$ cat config.mk
export PLATFORM = ihp-sg13g2
export DESIGN_NAME = fft_bitrev_loader
export DESIGN_NICKNAME = d
export VERILOG_FILES = /design/src/rtl/fft_bitrev_loader.sv
export SDC_FILE = /design/constraint.sdc
export NUM_CORES = 1
export LEC_CHECK = 0
export BUFFER_PORTS_ARGS = -buffer_cell sg13g2_buf_2
export CELL_PAD_IN_SITES_DETAIL_PLACEMENT = 0
export CELL_PAD_IN_SITES_GLOBAL_PLACEMENT = 2
export CORE_MARGIN = 25
export CORE_UTILIZATION = 46
export CTS_CLUSTER_DIAMETER = 120
export DETAILED_ROUTE_END_ITERATION = 10
export HOLD_SLACK_MARGIN = 0.12
export PLACE_DENSITY = 0.86
export REMOVE_ABC_BUFFERS = 1
export SKIP_CTS_REPAIR_TIMING = 1
export SLEW_MARGIN = 5
export SYNTH_ARGS = -nofsm -noshare
export SYNTH_HDL_FRONTEND = slang
export SYNTH_SLANG_ARGS = --single-unit
$ cat constraint.sdc
create_clock -name clk -period 2.3 [get_ports clk]
set_input_delay 0.345 -clock clk [delete_from_list [all_inputs] [get_ports clk]]
set_output_delay 0.345 -clock clk [all_outputs]
set_load 0.005 [all_outputs]
$ cat src/rtl/fft_bitrev_loader.sv
// Collects one frame of real samples in bit-reversed order, then streams the
// stage-1 radix-2 butterfly operand pairs (entry 2k, entry 2k+1) downstream.
module fft_bitrev_loader #(
   parameter int N_POINTS      = 8,
   parameter int SAMPLE_SIZE   = 32,
   parameter int TWIDDLE_SIZE  = 16,
   parameter int NO_FLOAT_MULT = 1000,
   localparam int ADDR_W       = $clog2(N_POINTS),
   localparam int PAIR_W       = ADDR_W - 1
) (
   input  logic                           clk,
   input  logic                           rst_n,
   input  logic signed [SAMPLE_SIZE-1:0]  in_sample,
   input  logic                           in_valid,
   output logic                           in_ready,
   output logic signed [SAMPLE_SIZE-1:0]  even_real,
   output logic signed [SAMPLE_SIZE-1:0]  even_imag,
   output logic signed [SAMPLE_SIZE-1:0]  odd_real,
   output logic signed [SAMPLE_SIZE-1:0]  odd_imag,
   output logic signed [TWIDDLE_SIZE-1:0] twiddle_real,
   output logic signed [TWIDDLE_SIZE-1:0] twiddle_imag,
   output logic        [PAIR_W-1:0]       pair_index,
   output logic                           out_valid,
   input  logic                           out_ready,
   output logic                           frame_done
);

   typedef enum logic {FILL, DRAIN} state_t;

   state_t                   state_q, state_d;
   logic [ADDR_W-1:0]        wr_cnt_q, wr_cnt_d;
   logic [PAIR_W-1:0]        pair_cnt_q, pair_cnt_d;
   logic                     frame_done_q, frame_done_d;
   logic signed [SAMPLE_SIZE-1:0] mem_q [N_POINTS];

   logic wr_en, rd_en, last_wr, last_pair;

   function automatic logic [ADDR_W-1:0] bitrev(input logic [ADDR_W-1:0] a);
      logic [ADDR_W-1:0] r;
      for (int i = 0; i < ADDR_W; i++) r[i] = a[ADDR_W-1-i];
      return r;
   endfunction

   assign wr_en     = in_valid && in_ready;
   assign rd_en     = out_valid && out_ready;
   assign last_wr   = wr_en && (wr_cnt_q == ADDR_W'(N_POINTS - 1));
   assign last_pair = rd_en && (pair_cnt_q == PAIR_W'(N_POINTS / 2 - 1));

   always_ff @(posedge clk or negedge rst_n) begin
      if (!rst_n) begin
         state_q      <= FILL;
         wr_cnt_q     <= '0;
         pair_cnt_q   <= '0;
         frame_done_q <= 1'b0;
      end else begin
         state_q      <= state_d;
         wr_cnt_q     <= wr_cnt_d;
         pair_cnt_q   <= pair_cnt_d;
         frame_done_q <= frame_done_d;
      end
   end

   always_comb begin
      state_d      = state_q;
      wr_cnt_d     = wr_cnt_q;
      pair_cnt_d   = pair_cnt_q;
      frame_done_d = 1'b0;
      case (state_q)
         FILL: begin
            if (last_wr) begin
               state_d    = DRAIN;
               wr_cnt_d   = '0;
               pair_cnt_d = '0;
            end else if (wr_en) begin
               wr_cnt_d = wr_cnt_q + 1'b1;
            end
         end
         DRAIN: begin
            if (last_pair) begin
               state_d      = FILL;
               pair_cnt_d   = '0;
               frame_done_d = 1'b1;
            end else if (rd_en) begin
               pair_cnt_d = pair_cnt_q + 1'b1;
            end
         end
         default: state_d = FILL;
      endcase
   end

   always_comb begin
      in_ready  = (state_q == FILL);
      out_valid = (state_q == DRAIN);
   end

   // Storage is never written in DRAIN, so the read pair holds while stalled.
   always_ff @(posedge clk) begin
      if (wr_en) mem_q[bitrev(wr_cnt_q)] <= in_sample;
   end

   assign even_real    = mem_q[{pair_cnt_q, 1'b0}];
   assign odd_real     = mem_q[{pair_cnt_q, 1'b1}];
   assign even_imag    = '0;
   assign odd_imag     = '0;
   assign twiddle_real = TWIDDLE_SIZE'(NO_FLOAT_MULT);
   assign twiddle_imag = '0;
   assign pair_index   = pair_cnt_q;
   assign frame_done   = frame_done_q;

endmodule

* Word-level counts from Yosys, hierarchy flattened
Memory sizes are Yosys's and may differ from the RTL's.
Cells that the tools add are included.
Widths: inputs -> output; s select.
** Storage, ports and cells
- Output and inout bits :: 165
- Memories :: 1
- RAM bits :: 256
- Register bits after elaboration :: 7
** Memory list
- mem_q :: depth 8, bits a word 32, rd ports 2, clocked after Yosys merged registers in 0, write ports 1, line 34 : logic signed [SAMPLE_SIZE-1:0] mem_q [N_POINTS];
** Cells by class
- Bitwise logic cells :: 1
- Muxes and demuxes :: 13
- $add $sub $neg :: 2
- Reductions and logical operators :: 7
- Equality and inequality tests :: 4
** Operators by type and width (number)
- $mux 1 :: 6
- $mux 2 :: 3
- $mux 3 :: 2
- $logic_and 1x1->1 :: 4
- $pmux 2 s2 :: 1
- $reduce_and 2->1 :: 2
- $add 3x1->3 const B :: 1
- $eq 3x3->1 const B :: 1
- $ne 3x1->1 const B :: 1
- $add 2x1->2 const B :: 1
- $eq 2x2->1 const B :: 1
- $ne 2x1->1 const B :: 1
- $pmux 1 s2 :: 1
- $reduce_bool 2->1 :: 1
- $not 1->1 :: 1

* Logic depth before layout (Yosys ltp)
Gate-level depths: netlist of the first run.
- Word-level depth :: 5
- Depth in mapped cells :: 6

* Worst setup path before layout of the first run
No wires, ideal clock.
- Path kind :: reg-to-output
- Start :: register pair_cnt_q[0] (netlist: pair_index[0])
- End :: output even_real[0]
- Arrival time :: 919 ps
- Stages on the path, launching flop included :: 4
- Required time :: 1955 ps
- Setup slack :: 1036 ps
- Cells stage by stage :: dfrbpq_1 buf_2 buf_1 mux4_1
** Between the ends
- Word-level cells in the longest chain between the ends :: 1
** RTL lines
- start, declared :: line 32 : logic [PAIR_W-1:0] pair_cnt_q, pair_cnt_d;
- start signal, assigned :: line 58 : pair_cnt_q <= pair_cnt_d;
- $mem_v2 8x32
- end, declared :: line 16 : output logic signed [SAMPLE_SIZE-1:0] even_real,
Every way passes these cells.

* Worst setup path in the final report of the first run
- Start :: register pair_cnt_q[0] (netlist: pair_index[0])
- End :: output odd_real[24]
** Between the ends
- Word-level cells in the longest chain between the ends :: 1
** RTL lines
- $mem_v2 8x32
- end, declared :: line 18 : output logic signed [SAMPLE_SIZE-1:0] odd_real,
Every way passes these cells.

==> results of run 1 <==
==> critical path: stages (launching register included) <==
cell	delay [ps]
dfrbpq_1	240
buf_8	120
buf_1	330
mux4_1	360
buf_2	100
==> cells in the mapped netlist <==
library cell and count:
nor3_1 2, nor2b_1 2, o21ai_1 2, and4_1 1
tiehi 1, inv_1 1, nand4_1 2, nand2_2 1
and2_1 2, and3_1 1, buf_16 1, xnor2_1 2
a21o_1 2, buf_2 19, nand2_1 3, mux2_1 256
buf_8 8, nand3b_1 2, dfrbpq_1 263, nand2b_1 4
nor2_1 2, mux4_1 64, nor3_2 1, nand3_1 1
buf_1 137, buf_4 14, a21oi_1 1, tielo 1
==> metal layers <==
metal | vias to the layer above | wire length [um] | global-route usage (%)
Metal3 | 11 | 17630 | 11.51
Metal2 | 2814 | 19930 | 16.10
Metal5 | - | 0 | 0
Metal1 | 3450 | - | -
Metal4 | 0 | 111 | 0
==> power groups by stage <==
stage / Sequential (mW) / Clock, mW / Combinational, mW
global route: 10.1 / 4.41 / 5.32
global placement: 10.0 / 0 / 4.92
CTS: 9.99 / 4.23 / 5.00
finish: 9.96 / 4.18 / 4.85
floorplan: 10.0 / 0 / 3.64
detailed placement: 10.0 / 0 / 4.95
==> registers in the layout (all words and copies together), names as in the netlist <==
signal and count:
frame_done 1, pair_index 2, out_valid 1, wr_cnt_q 3, mem_q 256
==> final cells by class <==
cell class / instances / area [um^2] / area share [%]
Sequential cell: 263 / 12880 / 48.97
Multi-Input combinational cell: 351 / 7403 / 28.14
Tie cell: 352 / 2555 / 9.710
Clock buffer: 49 / 2027 / 7.703
Timing Repair Buffer: 165 / 1432 / 5.441
Clock inverter: 1 / 5.443 / 0.02069
Inverter: 1 / 5.443 / 0.02069
==> worst max-delay path by stage <==
stage | start | endpoint | cells after the start
floorplan | pair_index[0] | even_real[0] | 1
global placement | in_valid | mem_q[7][2] | 4
detailed placement | in_valid | mem_q[7][10] | 4
CTS | pair_index[0] | even_real[26] | 5
global route | pair_index[0] | odd_real[24] | 4
finish | pair_index[0] | odd_real[24] | 4
==> logic make-up after synthesis <==
family                    after synthesis  synth area share, %
DFF                                   263                58.80
AOI/OAI and AO/OA                       5               0.2401
and+or+nand+nor                        24                1.085
other                                   2              0.06625
xor gates and xnor gates                2               0.1325
buffers and inverters                 180                7.345
muxes                                 320                32.33
==> metrics.txt, run 1 <==
status=complete, no violations; share of cells above drive strength 1=between 10 and 15%; PnR worst setup slack=489.7 ps; Seq/Total Area, Yosys=between 50% and 60%; Synth Area per Inst=approximately 28 um^2; R2R cell count=5; reg2reg end=mem_q[7][2]; worst hold-check path type=primary input to flop; CP Max Fanout=8; Slew headroom=approximately three quarters; post-synth top area share=between 50% and 60%; FMAX=approximately 550 MHz; # diodes=0; sequential group share of total power=a little over half; critical path type=flop to primary output; Die H=between 200 and 300 um; most common cell after layout, fill and taps aside=dfrbpq_1; Net Sw Frac=roughly a fifth; cell area after synthesis=~22,000 um^2; first-pass GRT wire length=around 56,000 um; Antenna Violating Nets Remaining=0; Post-Route Skew=about 5.1 ps; WP data required=approximately 2000 ps; hold path start=in_valid; Max IR drop VDD=~18 mV; setup_tns=0 ps; Psw=3.809 mW; vias post-DR=~6,300; Hold WS=275.7 ps; warnings from Yosys=1; reg-to-reg startpoint=out_valid; Post-Route Utilization=between 50% and 60%; Syn Inst Count=roughly 800; worst slack, placed=527.5 ps; Yosys cell types=28; dominant cell type by area after synthesis=dfrbpq_1; H-tree levels=3; fin crit period=roughly 1800 ps; # clock sinks=approximately 260; placed insts=approximately 1,100; Hold EP=wr_cnt_q[0]; Die Wd=between 200 and 300 um; commonest cells after routing, fill and taps aside=dfrbpq_1 (263), tiehi (262), mux2_1 (256); Leakage=1477 nW; Placer Congestion=approximately 0.57; period utilization=between 70% and 80%; Layout Cells excl Fill=1,182; vias in the first global route=roughly 7,000; total wire length=around 38,000 um; max-fanout violation count=0; maxcap violations=0; Filler cells=approximately 2,300; Fin. Hold Viols=0; WHS Path Cells=3; Die ar.=roughly 72,000 um^2; worst skew pair latency=~300 ps; Crit. End Element=primary output; drt via density=approximately 5.3; std cell rows=57; RSZ-0062 raised after global routing=false; largest net degree at the start of global routing=9; # Taps=0; Slew Limit Fails=0; core box area=~47,000 um^2; Arrival @ worst endpoint=about 1500 ps; port buffer count=about 100; initial antenna violation count=0; num ports=201; PwrDens=721.4 nW/um^2; GRT Overall Usage=under 10%; Design Area, Final=around 26,000 um^2; DR DRC count=0; r2r setup slk=660 ps; Worst Tran Pin Value=about 660 ps; Area Overhead vs Synth=20.08%; starting density of the core=between 40% and 50%; clock share of power=a little over a fifth; Total Nets Final=around 1,200; P_int=roughly 15 mW; Setup-failing EPs final=0; Synth area leaders=dfrbpq_1 (59%), mux2_1 (21%), mux4_1 (11%), buf_1 (4.5%), buf_4 (0.93%); Overall Power=approximately 19 mW; CTS max path bufs=3; post-DP HPWL=between 20,000 and 30,000 um; placed inst area=about 24,000 um^2; DRT Pass-1 Iters=4; FF+latch count, synth=roughly 260; Startpoint Class=flop; CTS clock-pin slew for the worst setup and hold paths=~30 ps; routed len/inst=about 32 um; Root Driver=buf_8; CTS tree=done; power share of the combinational group=between 20 and 30%; CTS buffer count=42; initial DRC count=225; total grt overflow=0
Power figures use the tool's default switching activity.
==> inputs of run 2 (changes only) <==
Settings changed: ABC_AREA from default to 1, CORE_UTILIZATION 46 to 35, PLACE_DENSITY 0.86 to 0.76.
Clock period 2.3 ns to 1.54 ns, I/O delays scaled along.
==> metrics.txt, run 2 <==
Largest register FFs=between 200 and 300; Yosys cell types=25; ys flop type=dfrbpq_1; Root Driver=buf_8; Filler cells=about 4,000; R2R cell count=8; starting density of the core=35.36%; fin crit period=approximately 1500 ps; total grt overflow=0; Crit. End Element=primary output; placed insts=around 1,700; r2r setup slk=between 200 and 250 ps; # diodes=0; vias in the first global route=a little under 10,000; drt via density=roughly 5.2; reg2reg end=mem_q[2][18]; Slew headroom=about nine tenths; FF+latch count, synth=around 260; Synth Area per Inst=roughly 18 um^2; PnR worst setup slack=64.86 ps; CTS buffer count=42; largest net degree at the start of global routing=9; CTS tree=done; first-pass GRT wire length=70,200 um; Leakage=2464 nW; vias post-DR=around 9,300; post-synth top area share=a little under three fifths; core box area=64,550 um^2; max-fanout violation count=0; initial antenna violation count=0; # Taps=0; RSZ-0062 raised after global routing=true; Seq/Total Area, Yosys=between 50% and 60%; Max IR drop VDD=just over 20 mV; reg-to-reg startpoint=out_valid; share of cells above drive strength 1=14.40%; Arrival @ worst endpoint=1240 ps; maxcap violations=0; dominant cell type by area after synthesis=dfrbpq_1; Metal4 Wirelength=184 um; # clock sinks=263; Synth area leaders=dfrbpq_1 (56%), o21ai_1 (13%), nand2_1 (6.0%), buf_16 (3.6%), buf_1 (3.3%); commonest cells after routing, fill and taps aside=o21ai_1 (321), tiehi (262), dfrbpq_1 (261); port buffer count=around 100; CTS max path bufs=3; DR DRC count=0; Fin. Hold Viols=0; H-tree levels=3; Design Area, Final=about 28,000 um^2; Layout Cells excl Fill=~1,800; routed len/inst=between 20 and 30 um; status=complete, no violations; setup_tns=0 ps; critical path type=flop to primary output; crit path launch=pair_index[0]; Metal3 WL=between 20,000 and 25,000 um; total wire length=between 40,000 and 50,000 um; wl on Metal2=between 20,000 and 25,000 um; Die ar.=93,240 um^2; Top reg by flops=mem_q; Die H=305.4 um; PwrDens=1002 nW/um^2; Die Wd=just over 300 um; warnings from Yosys=1; worst slack, placed=between 150 and 200 ps; GRT Overall Usage=under 10%; Commonest cells post-synth=o21ai_1 (321), dfrbpq_1 (263), nand2_1 (189), buf_1 (103), nor2_1 (71); Syn Inst Count=between 1,000 and 1,500; Slew Limit Fails=0; Post-Route Utilization=42.80%; num ports=201; DRT Pass-1 Iters=4; Placer Congestion=between 0.5 and 0.6; Antenna Violating Nets Remaining=0; placed inst area=between 20,000 and 30,000 um^2; CP Max Fanout=8; Area Overhead vs Synth=21.06%; most numerous cell in the Yosys netlist=o21ai_1; Startpoint Class=flop; post-DP HPWL=roughly 36,000 um; Total Nets Final=1,808; WP data required=~1300 ps; Worst Tran Pin Value=roughly 260 ps; period utilization=95.79%; std cell rows=67; initial DRC count=approximately 350; worst hold-check path type=primary input to asynchronous set/reset pin; cell area after synthesis=roughly 23,000 um^2; FMAX=677.9 MHz; Post-Route Skew=slightly below 9 ps; worst skew pair latency=between 300 and 400 ps; Setup-failing EPs final=0; most common cell after layout, fill and taps aside=o21ai_1; CTS clock-pin slew for the worst setup and hold paths=~30 ps
[run 2: cell types whose count changed in the layout (fill, tap and decap cells not counted), moves of 23 or more]
cell,change
o21ai_1,+319
mux2_1,-256
nand2_1,+185
nor2_1,+69
a21oi_1,+64
a22oi_1,+64
mux4_1,-64
nand2b_1,+61
buf_1,+50
inv_1,+34
buf_8,+23
[run 2: kinds of logic after synthesis]
group                  count (synthesis)  share of synthesized area (%)
XOR/XNOR                               2                         0.1272
buffers and inverters                229                          12.77
flip-flops                           263                          56.46
AND/OR/NAND/NOR                      353                          12.20
AO/OA/AOI/OAI                        450                          18.39
other                                  2                        0.06360
[run 2: power breakdown]
group          internal, mW  switching (mW)
registers              13.5            1.06
logic                  3.22            3.57
clock network          4.19            2.12
[run 2: layout make-up]
cell class              instances  area (um^2)  share of cell area [%]
clock buffers                  49         2027                   7.335
repair buffers                270         2907                   10.52
multi-input cells             805         7018                   25.40
flip-flops and latches        263        12890                   46.64
inverters                      38        230.4                  0.8340
clock inverters                 1        5.443                 0.01970
tie cells                     352         2555                   9.246
[run 2: how the worst max path moves through the flow]
stage / end / cells past startpoint
6_report: even_real[27] / 7
3_3_place_gp: pair_index[1] / 9
5_1_grt: even_real[13] / 8
2_1_floorplan: even_real[0] / 3
3_5_place_dp: pair_index[1] / 9
4_1_cts: odd_real[23] / 7
[run 2: critical path, cell delays in order (launching register included)]
cell and delay, ps:
dfrbpq_2 240, inv_4 60, buf_16 90, buf_2 100, nand2b_1 50, o21ai_1 50, o21ai_1 200, buf_2 140
[run 2: layer usage]
layer	GRT usage (%)	part of all wire (%)	vias to the layer above
Metal5	0	0	-
Metal4	0	0.39	0
Metal2	14.78	51	4159
Metal1	-	-	5091
Metal3	11.51	48	38
[run 2: stage by stage]
| stage | hold WS (ps) | total power [mW] |
|---|---|---|
| floorplan | 265.7 | 17.95 |
| global placement | 274.7 | 20.99 |
| detailed placement | 278.4 | 21.10 |
| CTS | 158.3 | 27.49 |
| global route | 158.6 | 29.26 |
| finish | 176.6 | 27.67 |
==> inputs of run 3 (changes only) <==
Settings changed: CORE_UTILIZATION 35 to 30, PLACE_DENSITY 0.76 to 0.66.
==> metrics.txt, run 3 (synthesized netlist as in run 2, its figures left out) <==
core box area=74,850 um^2; Slew headroom=89.41%; post-DP HPWL=~37,000 um; drt via density=~5.2; num ports=between 200 and 250; # diodes=0; CTS tree=done; Hold WS=about 180 ps; Total Nets Final=roughly 1,800; DR DRC count=0; worst skew pair latency=roughly 310 ps; Startpoint Class=flop; Max IR drop VDD=14.91 mV; Filler cells=4,811; initial antenna violation count=0; Post-Route Skew=slightly below 8 ps; most common cell after layout, fill and taps aside=o21ai_1; status=complete, no violations; CTS clock-pin slew for the worst setup and hold paths=roughly 30 ps; Post-Route Utilization=36.61%; H-tree levels=3; max-fanout violation count=0; DRT Pass-1 Iters=4; Top reg by flops=mem_q; Largest register FFs=256; Leakage=around 3100 nW; Root Driver=buf_8; Worst Tran Pin Value=~270 ps; CP Max Fanout=8; CTS buffer count=42; Die H=between 300 and 400 um; Die ar.=about 110,000 um^2; Setup-failing EPs final=0; CTS max path bufs=3; crit path launch=pair_index[1]; # clock sinks=between 200 and 300; FMAX=~680 MHz; Slew Limit Fails=0; RSZ-0062 raised after global routing=true; worst hold-check path type=primary input to flop; Area Overhead vs Synth=20.07%; share of cells above drive strength 1=about 14%; critical path type=flop to primary output; # Taps=0; Die Wd=approximately 330 um; initial DRC count=294; Antenna Violating Nets Remaining=0; Placer Congestion=~0.55; GRT Overall Usage=slightly below 6%; largest net degree at the start of global routing=9; vias post-DR=between 9,000 and 10,000; Arrival @ worst endpoint=~1200 ps; commonest cells after routing, fill and taps aside=o21ai_1 (321), tiehi (262), dfrbpq_1 (262); port buffer count=104; starting density of the core=between 30% and 40%; routed len/inst=about 27 um; hold path start=in_valid; total grt overflow=0; total wire length=roughly 48,000 um; period utilization=approximately 95%; maxcap violations=0; setup_tns=0 ps; Crit. End Element=primary output; vias in the first global route=9,858; std cell rows=72; WP data required=1310 ps; first-pass GRT wire length=between 70,000 and 80,000 um; reg-to-reg startpoint=out_valid; fin crit period=about 1500 ps; PwrDens=1006 nW/um^2; Fin. Hold Viols=0
## run 3: cell types whose count changed in the layout (fill, tap and decap cells not counted)
cell,delta
buf_8,-12
buf_2,+11
buf_1,+1
buf_16,-1
dfrbpq_1,+1
dfrbpq_2,-1
inv_2,+1
inv_4,-1
## run 3: stage by stage
step | worst slack (ps) | instance area (um^2) | instances | power [mW]
2_1_floorplan | -1164 | 22670 | 1458 | 17.95
3_3_place_gp | 210.5 | 24990 | 1724 | 21.00
3_5_place_dp | 187.6 | 24990 | 1724 | 21.10
4_1_cts | -174.9 | 27020 | 1774 | 27.50
5_1_grt | -20.23 | 27400 | 1777 | 29.19
6_report | 70.37 | 27400 | 1777 | 27.58
## run 3: power breakdown
| part | total, mW | switching (mW) | internal, mW |
|---|---|---|---|
| sequential | 14.5 | 1.04 | 13.5 |
| clock | 6.32 | 2.13 | 4.19 |
| combinational | 6.71 | 3.57 | 3.14 |
| total | 27.6 | 6.74 | 20.8 |
## run 3: area by class of cell
class | instances | area, um^2 | area share (%)
tie | 352 | 2555 | 9.323
sequential | 263 | 12890 | 47.02
clock buffer | 49 | 2027 | 7.396
inverter | 38 | 226.8 | 0.8276
multi-input combinational | 805 | 7018 | 25.61
clock inverter | 1 | 5.443 | 0.01986
timing repair buffer | 269 | 2685 | 9.799
## run 3: path summary, 6_finish.rpt
kind	endpoint	slack, ps	cells past startpoint
max	even_real[1]	70	6
min	wr_cnt_q[0]	180	3
max reg2reg	mem_q[2][11]	240	7
min reg2reg	mem_q[1][24]	280	2
max in group asynchronous	wr_cnt_q[0]	1330	1
min in group asynchronous	pair_index[1]	190	1
## run 3: layer usage
layer | routed length (um) | share of wire [%] | vias to the layer above | track usage, %
Metal5 | 0 | 0 | - | 0
Metal4 | 177 | 0.37 | 0 | 0
Metal3 | 23390 | 49 | 34 | 10.43
Metal2 | 24200 | 51 | 4143 | 12.85
Metal1 | - | - | 5085 | -
## run 3: critical path, stage by stage, from the launching register on
cell	delay, ps
dfrbpq_1	200
nor2b_2	140
buf_8	110
buf_1	140
a22oi_1	160
o21ai_1	80
buf_2	110
